[src/rtl/fifo_pkg.sv]
// Shared constants and types for the synchronous FIFO.
package fifo_pkg;

    // Default geometry and watermark levels.
    localparam int unsigned DefaultDataW = 8;
    localparam int unsigned DefaultAddrW = 3;
    localparam int unsigned DefaultAfLvl = 6;
    localparam int unsigned DefaultAeLvl = 2;

    // Read-side mode encoding for the FWFT parameter.
    localparam int unsigned FwftRegistered  = 0;
    localparam int unsigned FwftFallThrough = 1;

    // Accepted operation on one clock edge, {push, pop}.
    typedef enum logic [1:0] {
        OpNone = 2'b00,
        OpPop  = 2'b01,
        OpPush = 2'b10,
        OpBoth = 2'b11
    } fifo_op_e;

    function automatic fifo_op_e fifo_op(input logic push, input logic pop);
        return fifo_op_e'({push, pop});
    endfunction

endpackage

[src/rtl/fifo_ptr_ctrl.sv]
// Pointer, occupancy, status-flag and sticky-error logic for the FIFO.
module fifo_ptr_ctrl
    import fifo_pkg::*;
#(
    parameter int unsigned ADDR_W = DefaultAddrW,
    parameter int unsigned AF_LVL = DefaultAfLvl,
    parameter int unsigned AE_LVL = DefaultAeLvl
) (
    input  logic              clk_i,
    input  logic              rst_i,
    input  logic              wen_i,
    input  logic              ren_i,
    input  logic              clr_err_i,
    output logic              push_o,
    output logic              pop_o,
    output logic [ADDR_W-1:0] waddr_o,
    output logic [ADDR_W-1:0] raddr_o,
    output logic              full_o,
    output logic              empty_o,
    output logic              almost_full_o,
    output logic              almost_empty_o,
    output logic [ADDR_W:0]   count_o,
    output logic              overflow_o,
    output logic              underflow_o
);

    localparam int unsigned PtrW = ADDR_W + 1;
    localparam logic [ADDR_W:0] PtrOne = PtrW'(1);
    localparam logic [ADDR_W:0] AfLvl  = PtrW'(AF_LVL);
    localparam logic [ADDR_W:0] AeLvl  = PtrW'(AE_LVL);

    // Pointers carry one extra wrap bit above the memory index.
    logic [ADDR_W:0] wptr_q, wptr_d;
    logic [ADDR_W:0] rptr_q, rptr_d;
    logic [ADDR_W:0] count_q, count_d;
    logic            overflow_q, overflow_d;
    logic            underflow_q, underflow_d;
    fifo_op_e        op;

    // Status flags come straight from the registered pointers.
    assign empty_o = (wptr_q == rptr_q);
    assign full_o  = (wptr_q[ADDR_W] != rptr_q[ADDR_W]) &&
                     (wptr_q[ADDR_W-1:0] == rptr_q[ADDR_W-1:0]);

    // Acceptance uses pre-edge full/empty; reset suppresses both sides.
    assign push_o = wen_i && !full_o && !rst_i;
    assign pop_o  = ren_i && !empty_o && !rst_i;

    assign waddr_o = wptr_q[ADDR_W-1:0];
    assign raddr_o = rptr_q[ADDR_W-1:0];

    assign count_o        = count_q;
    assign almost_full_o  = (count_q >= AfLvl);
    assign almost_empty_o = (count_q <= AeLvl);

    assign overflow_o  = overflow_q;
    assign underflow_o = underflow_q;

    // Next-state for pointers, occupancy and sticky error flags.
    always_comb begin
        wptr_d      = wptr_q;
        rptr_d      = rptr_q;
        count_d     = count_q;
        overflow_d  = overflow_q;
        underflow_d = underflow_q;
        op          = fifo_op(push_o, pop_o);

        unique case (op)
            OpPush: begin
                wptr_d  = wptr_q + PtrOne;
                count_d = count_q + PtrOne;
            end
            OpPop: begin
                rptr_d  = rptr_q + PtrOne;
                count_d = count_q - PtrOne;
            end
            OpBoth: begin
                wptr_d = wptr_q + PtrOne;
                rptr_d = rptr_q + PtrOne;
            end
            default: begin
            end
        endcase

        // A fresh error on the clearing edge wins over the clear.
        if (clr_err_i) begin
            overflow_d  = 1'b0;
            underflow_d = 1'b0;
        end
        if (wen_i && full_o) begin
            overflow_d = 1'b1;
        end
        if (ren_i && empty_o) begin
            underflow_d = 1'b1;
        end
    end

    // State registers with synchronous active-high reset.
    always_ff @(posedge clk_i) begin
        if (rst_i) begin
            wptr_q      <= '0;
            rptr_q      <= '0;
            count_q     <= '0;
            overflow_q  <= 1'b0;
            underflow_q <= 1'b0;
        end else begin
            wptr_q      <= wptr_d;
            rptr_q      <= rptr_d;
            count_q     <= count_d;
            overflow_q  <= overflow_d;
            underflow_q <= underflow_d;
        end
    end

endmodule

[src/rtl/sync_fifo_param.sv]
// Single-clock FIFO with registered or first-word-fall-through read port.
module sync_fifo_param
    import fifo_pkg::*;
#(
    parameter int unsigned DATA_W = DefaultDataW,
    parameter int unsigned ADDR_W = DefaultAddrW,
    parameter int unsigned AF_LVL = DefaultAfLvl,
    parameter int unsigned AE_LVL = DefaultAeLvl,
    parameter int unsigned FWFT   = FwftRegistered
) (
    input  logic              clk_single_domain,
    input  logic              rst,
    input  logic              wen,
    input  logic [DATA_W-1:0] wdata,
    input  logic              ren,
    input  logic              clr_err,
    output logic [DATA_W-1:0] rdata,
    output logic              rvalid,
    output logic              full,
    output logic              empty,
    output logic              almost_full,
    output logic              almost_empty,
    output logic [ADDR_W:0]   count,
    output logic              overflow,
    output logic              underflow
);

    localparam int unsigned Depth = 2 ** ADDR_W;

    logic              push;
    logic              pop;
    logic [ADDR_W-1:0] waddr;
    logic [ADDR_W-1:0] raddr;

    // Storage is deliberately not reset; stale words are unreachable after rst.
    logic [DATA_W-1:0] mem_q [Depth];

    fifo_ptr_ctrl #(
        .ADDR_W (ADDR_W),
        .AF_LVL (AF_LVL),
        .AE_LVL (AE_LVL)
    ) u_ptr_ctrl (
        .clk_i          (clk_single_domain),
        .rst_i          (rst),
        .wen_i          (wen),
        .ren_i          (ren),
        .clr_err_i      (clr_err),
        .push_o         (push),
        .pop_o          (pop),
        .waddr_o        (waddr),
        .raddr_o        (raddr),
        .full_o         (full),
        .empty_o        (empty),
        .almost_full_o  (almost_full),
        .almost_empty_o (almost_empty),
        .count_o        (count),
        .overflow_o     (overflow),
        .underflow_o    (underflow)
    );

    // Write the accepted push into the slot addressed by the write pointer.
    always_ff @(posedge clk_single_domain) begin
        if (push) begin
            mem_q[waddr] <= wdata;
        end
    end

    if (FWFT == FwftFallThrough) begin : g_fwft
        // Head word is shown combinationally; ren only acknowledges it.
        assign rvalid = !empty;
        assign rdata  = empty ? '0 : mem_q[raddr];
    end else begin : g_registered
        logic [DATA_W-1:0] rdata_q, rdata_d;
        logic              rvalid_q, rvalid_d;

        // Capture the head word only on an accepted pop, else zero.
        always_comb begin
            rvalid_d = pop;
            rdata_d  = '0;
            if (pop) begin
                rdata_d = mem_q[raddr];
            end
        end

        // Read-data register with synchronous active-high reset.
        always_ff @(posedge clk_single_domain) begin
            if (rst) begin
                rdata_q  <= '0;
                rvalid_q <= 1'b0;
            end else begin
                rdata_q  <= rdata_d;
                rvalid_q <= rvalid_d;
            end
        end

        assign rdata  = rdata_q;
        assign rvalid = rvalid_q;
    end

endmodule

[config.mk]
export PLATFORM = ihp-sg13g2
export DESIGN_NAME = sync_fifo_param
export DESIGN_NICKNAME = d
export VERILOG_FILES = /design/src/rtl/fifo_pkg.sv /design/src/rtl/fifo_ptr_ctrl.sv /design/src/rtl/sync_fifo_param.sv
export SDC_FILE = /design/constraint.sdc
export NUM_CORES = 1
export LEC_CHECK = 0
export ABC_AREA = 1
export BUFFER_PORTS_ARGS = -buffer_cell sg13g2_buf_4
export CORE_MARGIN = 20
export CORE_UTILIZATION = 54
export CTS_BUF_LIST = sg13g2_buf_2 sg13g2_buf_4 sg13g2_buf_8
export DETAILED_ROUTE_END_ITERATION = 8
export GPL_TIMING_DRIVEN = 0
export PLACE_DENSITY = 0.77
export SLEW_MARGIN = 20
export SYNTH_ARGS = -nofsm -noshare
export SYNTH_HDL_FRONTEND = slang
export SYNTH_SLANG_ARGS = --single-unit
[constraint.sdc]
create_clock -name clk_single_domain -period 1.25 [get_ports clk_single_domain]
set_input_delay 0.125 -clock clk_single_domain [delete_from_list [all_inputs] [get_ports clk_single_domain]]
set_output_delay 0.125 -clock clk_single_domain [all_outputs]
set_load 0.005 [all_outputs]
==> summary.md, run 1 <==
| Metric | Value |
|---|---|
| Critical path's largest stage delay | 200 ps |
| Worst Hold End | u_ptr_ctrl.wptr_q[3]$_SDFFE_PP0P_ |
| CTS tree | built |
| Critical R2R Launch | u_ptr_ctrl.rptr_q[1]$_SDFFE_PP0P_ |
| # fillers | 482 |
| Violated checks | fanout limit, setup timing |
| CTS Buf Count | 17 |
| Worst setup EP type | register |
| Slew headroom | 90.61% |
| Largest net degree at the start of global routing | 17 |
| Port Buffers | 31 |
| RSZ-0062 raised after global routing | true |
| Worst hold path type | primary input to register |
| DRT Pass-1 Iters | 4 |
| DR iter-0 viols | 315 |
| Outcome | finished with violations |
| Routed Antenna Nets | 0 |
| CTS clk-pin slew, worst paths | 40 ps |
| I/O Pins | 32 |
| Gr ovfl total | 0 |
| Power density cells | 667.3 nW/um^2 |
| Die Height | 156.6 microns |
| Final wirelength | 16.42 mm |
| Longest Clk Path Bufs | 2 |
| WP data arrival | 1590 ps |
| R2R depth | 12 |
| Tap cells | 0 |
| CTS root buf | buf_4 |
| Crit path cell chain | xor2_1 > nor2_2 > nand2_2 > nand2_2 > nor2_2 > buf_8 > nand3_1 > buf_4 > buf_16 > buf_16 > buf_16 > o21ai_1 |
| Leakage | 0.2773 uW |
| Most frequent CP cell | buf_16 |
| Area after DPL | 8540 sq um |
| Main synth FF type | dfrbpq_1 |
| Worst Hold Launch | rst |
| Avg Inst Size Synth | 17.18 sq um |
| Worst Setup Start Kind | register |
| Final Setup Violations | 72 |
| Clock Skews | 5.104 ps |
| Clock Latency Late Sink | 340 ps |
| Pre-CTS setup slack | -807.1 ps |
| Sequential-to-total area share from yosys stat | 58.10% |
| Hold Crit Depth | 3 |
| FF-to-FF End | mem_q[7][2]$_DFFE_PP_ |
| Hold Violations, Final | 0 |
| Worst Tran Pin Value | 235.5 ps |
| Fmax | 722.5 MHz |
| Final Slew Violations | 0 |
| Yosys cell types | 27 |
| Initial antenna violation count | 0 |
| Buf/Inv on CP | 5 |
| R2R setup slack | -130 ps |
| Kind of critical path | register to register |
| Final instance area | 10210 sq um |
| Row count | 30 |
| DIE WIDTH | 156.6 microns |
| Number of clock sinks | 87 |
| Share of cells above drive strength 1 | 22.08% |
| Crit-path slowest cell | dfrbpq_2 |
| Routed len/inst | 25.54 microns |
| Worst-case vdd ir drop | 7629 uV |
| Gr usage total | 9.255% |
| Initial core utilization | 55.69% |
| Post-synthesis cell count | 427 |
| Via density | 5.820 |
| Vias post-DR | 3742 |
| Critical path peak fanout | 8 |
| Final Critical Period | 1384 ps |
| H-tree Lvls | 4 |
| First-pass GRT wire length | 24.84 mm |
| Max-fanout violation count | 1 |
| Final GP Congestion | 0.4760 |
| # diodes | 0 |
| Final net count | 649 |
| # Max-Cap Violations | 0 |
| Core Area | 13170 sq um |
| Die area | 24510 sq um |
| Final Cycle Share | 110.7% |
| DP HPWL | 10.24 mm |
| Vias in the first global route | 3633 |
| #FFs+latches synth | 87 |
| Syn Std Cell Area | 7336 sq um |
| Remaining routing DRC violations | 0 |
| Critical Path RT | 1460 ps |
| P&R area growth vs syn | 39.20% |
| CP delay by family, top | buffers and inverters |
| Final WS setup | -134.0 ps |
| Tot Pwr | 6814 uW |
| Synth Warn # | 1 |
routing by layer:
| layer | vias to the layer above | track usage [%] | routed length (microns) |
|---|---|---|---|
| Metal5 | - | 0.1762 | 128 |
| Metal4 | 7 | 0.7977 | 1222 |
| Metal3 | 185 | 13.22 | 6513 |
| Metal2 | 1700 | 24.25 | 8559 |
| Metal1 | 1850 | - | - |
what timing repair did:
item	4_1_cts	5_1_grt
endpoints found under the setup margin	86	85
pin swaps	8	15
hold buffers	2	2
endpoints found under the hold margin	2	2
setup buffers	35	28
gates resized for setup	103	31
metrics by stage:
step	utilization [%]	TNS (ps)	hold WS, ps	cells
2_1_floorplan	-	0	193.7	513
3_3_place_gp	63.84	-6675	276.2	544
3_5_place_dp	64.83	-37180	279.9	562
4_1_cts	75.79	-6750	0.4420	621
5_1_grt	77.52	-12200	33.90	643
6_report	77.52	-5432	50.66	643
area by class of cell:
type	instances	area, sq um	share of cell area, %
Buffer	21	346.6	3.394
Clock buffer	17	391.9	3.838
Clock inverter	9	48.99	0.4797
Inverter	38	230.4	2.257
Multi-Input combinational cell	277	2651	25.96
Sequential cell	87	4277	41.88
Tie cell	87	631.4	6.183
Timing Repair Buffer	107	1635	16.01
placed cells by master, fill, tap and decap left out:
cell type / n
inv_1: 40
mux2_1: 9
nor2b_1: 7
dfrbpq_2: 8
nor2_1: 11
nand3_1: 12
a21oi_1: 19
buf_2: 14
nor3_1: 10
dfrbpq_1: 79
nor2b_2: 1
buf_8: 36
nand2b_1: 2
nand2_2: 16
a22oi_1: 3
a21oi_2: 1
nor3_2: 4
dlygate4sd3_1: 4
buf_4: 40
buf_1: 41
xnor2_1: 4
a221oi_1: 12
xor2_1: 2
inv_2: 6
buf_16: 10
nand2_1: 73
tiehi: 87
a21o_1: 7
and2_1: 1
inv_8: 1
nor2_2: 5
nor4_1: 2
o21ai_1: 76
cell families after synthesis:
kind of cell	count (synthesis)	synth area share (%)
flip-flops	87	58.10
other	1	0.09894
AND/OR/NAND/NOR	144	15.71
buffers and inverters	62	6.703
AO/OA/AOI/OAI	118	15.98
multiplexers	9	2.226
XOR/XNOR	6	1.187
cell usage after synthesis (all sizes together) (2+ instances only):
cell	count	area, sq um
dfrbpq	87	4262
buf	24	284.9
nand2	89	656.8
o21ai	76	689.5
a22oi	3	32.55
nor3	14	141.5
a221oi	12	174.2
nor2	16	123.4
a21o	7	88.91
xor2	2	29.03
mux2	9	163.3
nand3	12	108.9
inv	38	206.8
nand2b	2	18.14
nor4	2	21.77
a21oi	20	186.9
nor2b	8	72.58
xnor2	4	58.06
power by group:
group | internal, uW | switching [uW]
Combinational | 362 | 420
Sequential | 4200 | 122
Clock | 988 | 722
Total | 5550 | 1260
flip-flops by register name, indices dropped and copies added (netlist names):
| name | count |
|---|---|
| mem_q | 64 |
| rdata | 8 |
| rvalid | 1 |
| u_ptr_ctrl.count_o | 4 |
| u_ptr_ctrl.overflow_o | 1 |
| u_ptr_ctrl.rptr_q | 4 |
| u_ptr_ctrl.underflow_o | 1 |
| u_ptr_ctrl.wptr_q | 4 |
worst max-delay path by stage:
stage,startpoint,end,slack [ps],depth (start not counted)
after global placement,u_ptr_ctrl.rptr_q[2]$_SDFFE_PP0P_,mem_q[1][4]$_DFFE_PP_,-120,11
after global routing,u_ptr_ctrl.wptr_q[0]$_SDFFE_PP0P_,u_ptr_ctrl.count_o[3]$_SDFFE_PP0P_,-250,13
final,u_ptr_ctrl.rptr_q[1]$_SDFFE_PP0P_,mem_q[7][2]$_DFFE_PP_,-130,12
after floorplan,u_ptr_ctrl.rptr_q[0]$_SDFFE_PP0P_,u_ptr_ctrl.count_o[3]$_SDFFE_PP0P_,50,14
after CTS,u_ptr_ctrl.rptr_q[2]$_SDFFE_PP0P_,mem_q[7][2]$_DFFE_PP_,-160,15
after detailed placement,u_ptr_ctrl.rptr_q[2]$_SDFFE_PP0P_,mem_q[7][2]$_DFFE_PP_,-810,16
worst min-delay path, cell delays in order:
cell,delay [ps]
buf_4,70
buf_1,110
nor3_2,60
Power figures use the tool's default switching activity.
==> run 2, diff against run 1 <==
--- a/config.mk
+++ b/config.mk
@@ -8,11 +8,13 @@
 export ABC_AREA = 1
 export BUFFER_PORTS_ARGS = -buffer_cell sg13g2_buf_4
 export CORE_MARGIN = 20
-export CORE_UTILIZATION = 54
+export CORE_UTILIZATION = 55
 export CTS_BUF_LIST = sg13g2_buf_2 sg13g2_buf_4 sg13g2_buf_8
+export CTS_CLUSTER_DIAMETER = 50
 export DETAILED_ROUTE_END_ITERATION = 8
 export GPL_TIMING_DRIVEN = 0
-export PLACE_DENSITY = 0.77
+export PLACE_DENSITY = 0.75
+export RECOVER_POWER = 50
 export SLEW_MARGIN = 20
 export SYNTH_ARGS = -nofsm -noshare
 export SYNTH_HDL_FRONTEND = slang
==> constraint.sdc (replaced) <==
create_clock -name clk_single_domain -period 1.61 [get_ports clk_single_domain]
set_input_delay 0.161 -clock clk_single_domain [delete_from_list [all_inputs] [get_ports clk_single_domain]]
set_output_delay 0.161 -clock clk_single_domain [all_outputs]
set_load 0.005 [all_outputs]
==> summary.md, run 2 (synthesized netlist as in run 1, its figures left out) <==
| Metric | Value |
|---|---|
| Outcome | finished with violations |
| Violated checks | fanout limit |
| Longest Clk Path Bufs | 2 |
| Critical path's largest stage delay | 240 ps |
| Initial core utilization | 58.09% |
| Critical path peak fanout | 8 |
| Slew headroom | 89.96% |
| Clock Skews | 4.931 ps |
| Worst Tran Pin Value | 251.7 ps |
| CTS Buf Count | 17 |
| Routed len/inst | 24.16 microns |
| # diodes | 0 |
| Final Slew Violations | 0 |
| DR iter-0 viols | 211 |
| Commonest cells after routing, fill and taps aside | tiehi, nand2_1, dfrbpq_1 |
| Post-Layout Cell Count | 607 |
| Final net count | 613 |
| Crit-path slowest cell | dfrbpq_1 |
| Routed Antenna Nets | 0 |
| Most common cell after layout, fill and taps aside | tiehi |
| Final Cycle Share | 94.44% |
| Power density cells | 559.6 nW/um^2 |
| First-pass GRT wire length | 23.17 mm |
| Vias post-DR | 3442 |
| Final WS setup | 89.51 ps |
| Kind of critical path | register to register |
| Final Setup Violations | 0 |
| DP Cell Count | 562 |
| Vias in the first global route | 3582 |
| Initial antenna violation count | 0 |
| Worst hold path type | primary input to register |
| Leakage | 0.2648 uW |
| Share of cells above drive strength 1 | 13.51% |
| Worst setup EP type | register |
| DRT Pass-1 Iters | 4 |
| DP HPWL | 10.62 mm |
| Number of clock sinks | 87 |
| Final wirelength | 14.67 mm |
| RSZ-0062 raised after global routing | true |
| Total negative setup slack | 0 ps |
| Core Area | 12630 sq um |
| DIE WIDTH | 155.5 microns |
| Area after DPL | 8540 sq um |
| Worst-case vdd ir drop | 7581 uV |
| CTS root buf | buf_4 |
| Die Height | 155.5 microns |
| WP data arrival | 1730 ps |
| Gr ovfl total | 0 |
| Worst Setup Start Kind | register |
| Port Buffers | 31 |
| Tap cells | 0 |
| Final Critical Period | 1520 ps |
| Largest register by flop count | mem_q |
| Pre-CTS setup slack | -463.6 ps |
| Final instance area | 9319 sq um |
| CP delay by family, top | buffers and inverters |
| Hold Violations, Final | 0 |
| Most frequent CP cell | buf_8 |
| CTS tree | built |
| P&R area growth vs syn | 27.03% |
| Final GP Congestion | 0.4768 |
| Die area | 24180 sq um |
| H-tree Lvls | 4 |
| Gr usage total | 8.604% |
| Remaining routing DRC violations | 0 |
| Crit path cell chain | xor2_1 > nor2_2 > nand2_2 > nand2_2 > nor2_2 > buf_8 > nand3_1 > buf_4 > buf_8 > buf_4 > buf_8 > o21ai_1 |
| # Max-Cap Violations | 0 |
| Max FFs per register | 64 |
| Via density | 5.671 |
| Fmax | 657.7 MHz |
| CTS clk-pin slew, worst paths | 40 ps |
| I/O Pins | 32 |
| Critical Path RT | 1810 ps |
| Hold Slack | 45.11 ps |
| Largest net degree at the start of global routing | 17 |
| Buf/Inv on CP | 5 |
| Row count | 29 |
| Clock Latency Late Sink | 340 ps |
| Max-fanout violation count | 1 |
run 2: changes by cell type in the layout (fill, tap and decap cells not counted), sizes merged:
cell,before,now
buf,141,93
dlygate4sd2,0,13
dlygate4sd3,4,3
run 2: worst reg2reg max path, delay by kind of cell (launching register included):
kind            cells  stage delay [ps]
compound gates      1               90
xor+xnor            1              190
buf+inv             5              460
flops               1              240
simple gates        5              410
run 2: metrics by stage:
step	total power (uW)	util, %
4_1_cts	5202	72.57
3_5_place_dp	3874	67.63
6_report	5215	73.79
2_1_floorplan	3680	-
3_3_place_gp	3842	66.59
5_1_grt	5385	73.79
run 2: layout make-up:
type,count,area (sq um)
tie,87,631.4
inverter,38,212.3
sequential,87,4267
buffer,23,277.6
multi-input combinational,277,2586
clock buffer,17,391.9
clock inverter,9,48.99
timing repair buffer,69,903.6
fill,555,3309
run 2: per-layer routing:
layer / wire [microns] / global-route usage (%) / share of wire [%] / vias to the layer above
Metal5: 0 / 0 / 0 / -
Metal4: 909 / 0.1148 / 6.2 / 0
Metal3: 6358 / 13.58 / 43 / 126
Metal2: 7398 / 21.70 / 50 / 1550
Metal1: - / - / - / 1766
run 2: power by group:
| group | internal (uW) | switching (uW) | total, uW |
|---|---|---|---|
| registers | 3260 | 86.1 | 3350 |
| clock network | 766 | 557 | 1320 |
| logic | 244 | 301 | 545 |
| total | 4270 | 945 | 5210 |
run 2: final timing paths:
check / start / endpoint / slack (ps) / cells past startpoint
setup reg to reg: u_ptr_ctrl.wptr_q[1]$_SDFFE_PP0P_ / mem_q[7][7]$_DFFE_PP_ / 90 / 12
hold reg to reg: mem_q[5][5]$_DFFE_PP_ / mem_q[5][5]$_DFFE_PP_ / 290 / 2
setup / recovery: u_ptr_ctrl.wptr_q[1]$_SDFFE_PP0P_ / mem_q[7][7]$_DFFE_PP_ / 90 / 12
hold / removal: clr_err / u_ptr_ctrl.underflow_o$_SDFFE_PP0P_ / 50 / 4
run 2: what timing repair did:
action,4_1_cts,5_1_grt
hold buffers,3,0
endpoints found under the setup margin,68,58
pin swaps,1,6
hold endpoints to repair,3,0
gates resized for setup,24,17
setup buffers,6,12
gates cloned,0,0
==> run 3, diff against run 2 <==
--- a/config.mk
+++ b/config.mk
@@ -5,7 +5,6 @@
 export SDC_FILE = /design/constraint.sdc
 export NUM_CORES = 1
 export LEC_CHECK = 0
-export ABC_AREA = 1
 export BUFFER_PORTS_ARGS = -buffer_cell sg13g2_buf_4
 export CORE_MARGIN = 20
 export CORE_UTILIZATION = 55
==> summary.md, run 3 <==
| Metric | Value |
|---|---|
| # fillers | 578 |
| CTS root buf | buf_4 |
| CTS clk-pin slew, worst paths | 30 ps |
| I/O Pins | 32 |
| Initial core utilization | 56.61% |
| Worst-case vdd ir drop | 17120 uV |
| Final instance area | 9056 sq um |
| Share of cells above drive strength 1 | 10.24% |
| Post-synthesis cell count | 303 |
| Avg Inst Size Synth | 24.61 sq um |
| Synth Warn # | 1 |
| Critical Path RT | 1830 ps |
| Comb pwr share | 16.4% |
| Worst Tran Pin Value | 482.1 ps |
| Clock Latency Late Sink | 340 ps |
| Final Cycle Share | 93.26% |
| CTS tree | built |
| Max-fanout violation count | 1 |
| Row count | 30 |
| Tot Pwr | 5770 uW |
| Tap cells | 0 |
| Commonest cells after routing, fill and taps aside | dfrbpq_1, tiehi, mux2_1 |
| Power density cells | 637.2 nW/um^2 |
| First-pass GRT wire length | 19.30 mm |
| WP data arrival | 1720 ps |
| Port Buffers | 31 |
| Commonest cells in the netlist | dfrbpq_1, mux2_1, nor2_1 |
| Die Height | 156.4 microns |
| Violated checks | fanout limit |
| Final Setup Violations | 0 |
| Core Area | 13170 sq um |
| Hold Violations, Final | 0 |
| Gr usage total | 7.259% |
| Final Critical Period | 1502 ps |
| #FFs+latches synth | 87 |
| Worst hold path type | primary input to register |
| Clock Skews | 4.034 ps |
| Reg power frac | 60.8% |
| Leakage | 0.3167 uW |
| Slew headroom | 80.77% |
| Routed len/inst | 26.38 microns |
| Internal power | 4746 uW |
| Outcome | finished with violations |
| Vias in the first global route | 2836 |
| Worst Setup Start Kind | register |
| Die area | 24470 sq um |
| Area after DPL | 8611 sq um |
| Final GP Congestion | 0.4695 |
| Area of the multi-input gates | 2899 sq um |
| Final WS setup | 108.4 ps |
| Yosys cell types | 33 |
| DR iter-0 viols | 108 |
| Top cell type's share of synthesized area | 57.15% |
| Sequential-to-total area share from yosys stat | 57.15% |
| DIE WIDTH | 156.4 microns |
| Final Slew Violations | 0 |
| Syn Std Cell Area | 7457 sq um |
| Hold_buf cts | 0 |
| Gr ovfl total | 0 |
| DP HPWL | 8.658 mm |
| Clk pwr share | 22.8% |
| Crit path cell chain | xnor2_1 > nand4_1 > buf_4 > nand3_1 > nand2b_1 > buf_1 > mux2_1 |
| Vias post-DR | 2566 |
| Metal4 routed WL | 118 microns |
| Synth top area cells | dfrbpq_1, mux2_1, mux4_1, nor2_1, xnor2_1 |
| Final wirelength | 12.11 mm |
| Util after Layout | 68.75% |
| Routed Antenna Nets | 0 |
| Longest Clk Path Bufs | 2 |
| Largest net degree at the start of global routing | 17 |
| Critical path's largest stage delay | 280 ps |
| Crit-path slowest cell | buf_1 |
| Top-count cell post-synth | dfrbpq_1 |
| WL Metal2 | 6.778 mm |
| Routed wl Metal3 | 5.212 mm |
| Switch share | 17.73% |
| H-tree Lvls | 4 |
| Yosys top cell by area | dfrbpq_1 |
| Number of clock sinks | 87 |
| Worst setup EP type | register |
| Remaining routing DRC violations | 0 |
| Largest register by flop count | mem_q |
| Via density | 5.590 |
| Kind of critical path | register to register |
| # Max-Cap Violations | 0 |
| Final net count | 465 |
| CTS Buf Count | 17 |
| Fmax | 666.0 MHz |
| Top layer in use | Metal4 |
| FF/Latch Area | 4262 sq um |
| Critical path peak fanout | 8 |
| Pre-CTS setup slack | -113.3 ps |
| Main synth FF type | dfrbpq_1 |
| RSZ-0062 raised after global routing | false |
| Sw power | 1023 uW |
| P&R area growth vs syn | 21.44% |
| Hold Slack | 35.42 ps |
| Max FFs per register | 64 |
| DRT Pass-1 Iters | 4 |
| Initial antenna violation count | 0 |
| # diodes | 0 |
run 3: layout make-up:
class | count | area share (%)
flip-flops and latches | 87 | 47.06
multi-input cells | 189 | 32.02
tie cells | 87 | 6.973
repair buffers | 45 | 6.151
clock buffers | 17 | 4.328
plain buffers | 18 | 2.324
inverters | 7 | 0.6011
clock inverters | 9 | 0.5410
run 3: power groups by stage:
stage	Combinational, uW	Clock, uW	Sequential [uW]
finish	949	1320	3510
global route	1020	1430	3530
CTS	972	1350	3510
detailed placement	962	0	3540
global placement	928	0	3530
floorplan	715	0	3500
run 3: per-stage QoR:
step	cells	TNS (ps)
floorplan	389	0
global route	459	0
global placement	420	-306.6
detailed placement	431	-726.3
finish	459	0
CTS	460	0
run 3: critical path, delay by kind of cell (launching register included):
| family | cells | cell delay, ps |
|---|---|---|
| buffers and inverters | 2 | 410 |
| multiplexers | 1 | 230 |
| XOR/XNOR | 1 | 180 |
| flip-flops | 1 | 260 |
| AND/OR/NAND/NOR | 3 | 310 |
run 3: cell families after synthesis:
family          after synthesis  share of synthesized area [%]
xor+xnor                     16                          3.114
buf+inv                      26                          3.674
simple gates                 70                          8.686
other cells                   1                        0.09733
flops                        87                          57.15
mux                          84                          24.72
compound gates               19                          2.552
run 3: repair_timing:
action,CTS,global route
hold endpoints to repair,0,0
endpoints found under the setup margin,10,9
pin swaps,2,0
resized for setup,1,2
cloned,0,0
setup buffers,3,0
run 3: worst paths after layout:
check / from / endpoint / slack [ps] / cells after the start
min: ren / u_ptr_ctrl.underflow_o$_SDFFE_PP0P_ / 40 / 3
max reg2reg: u_ptr_ctrl.wptr_q[2]$_SDFFE_PP0P_ / mem_q[2][6]$_DFFE_PP_ / 110 / 7
min reg2reg: mem_q[6][3]$_DFFE_PP_ / mem_q[6][3]$_DFFE_PP_ / 320 / 1
max: u_ptr_ctrl.wptr_q[2]$_SDFFE_PP0P_ / mem_q[2][6]$_DFFE_PP_ / 110 / 7
run 3: routing by layer:
layer	global-route usage (%)	up-vias
Metal1	-	1390
Metal2	18.56	1154
Metal3	11.34	22
Metal4	0	0
Metal5	0	-
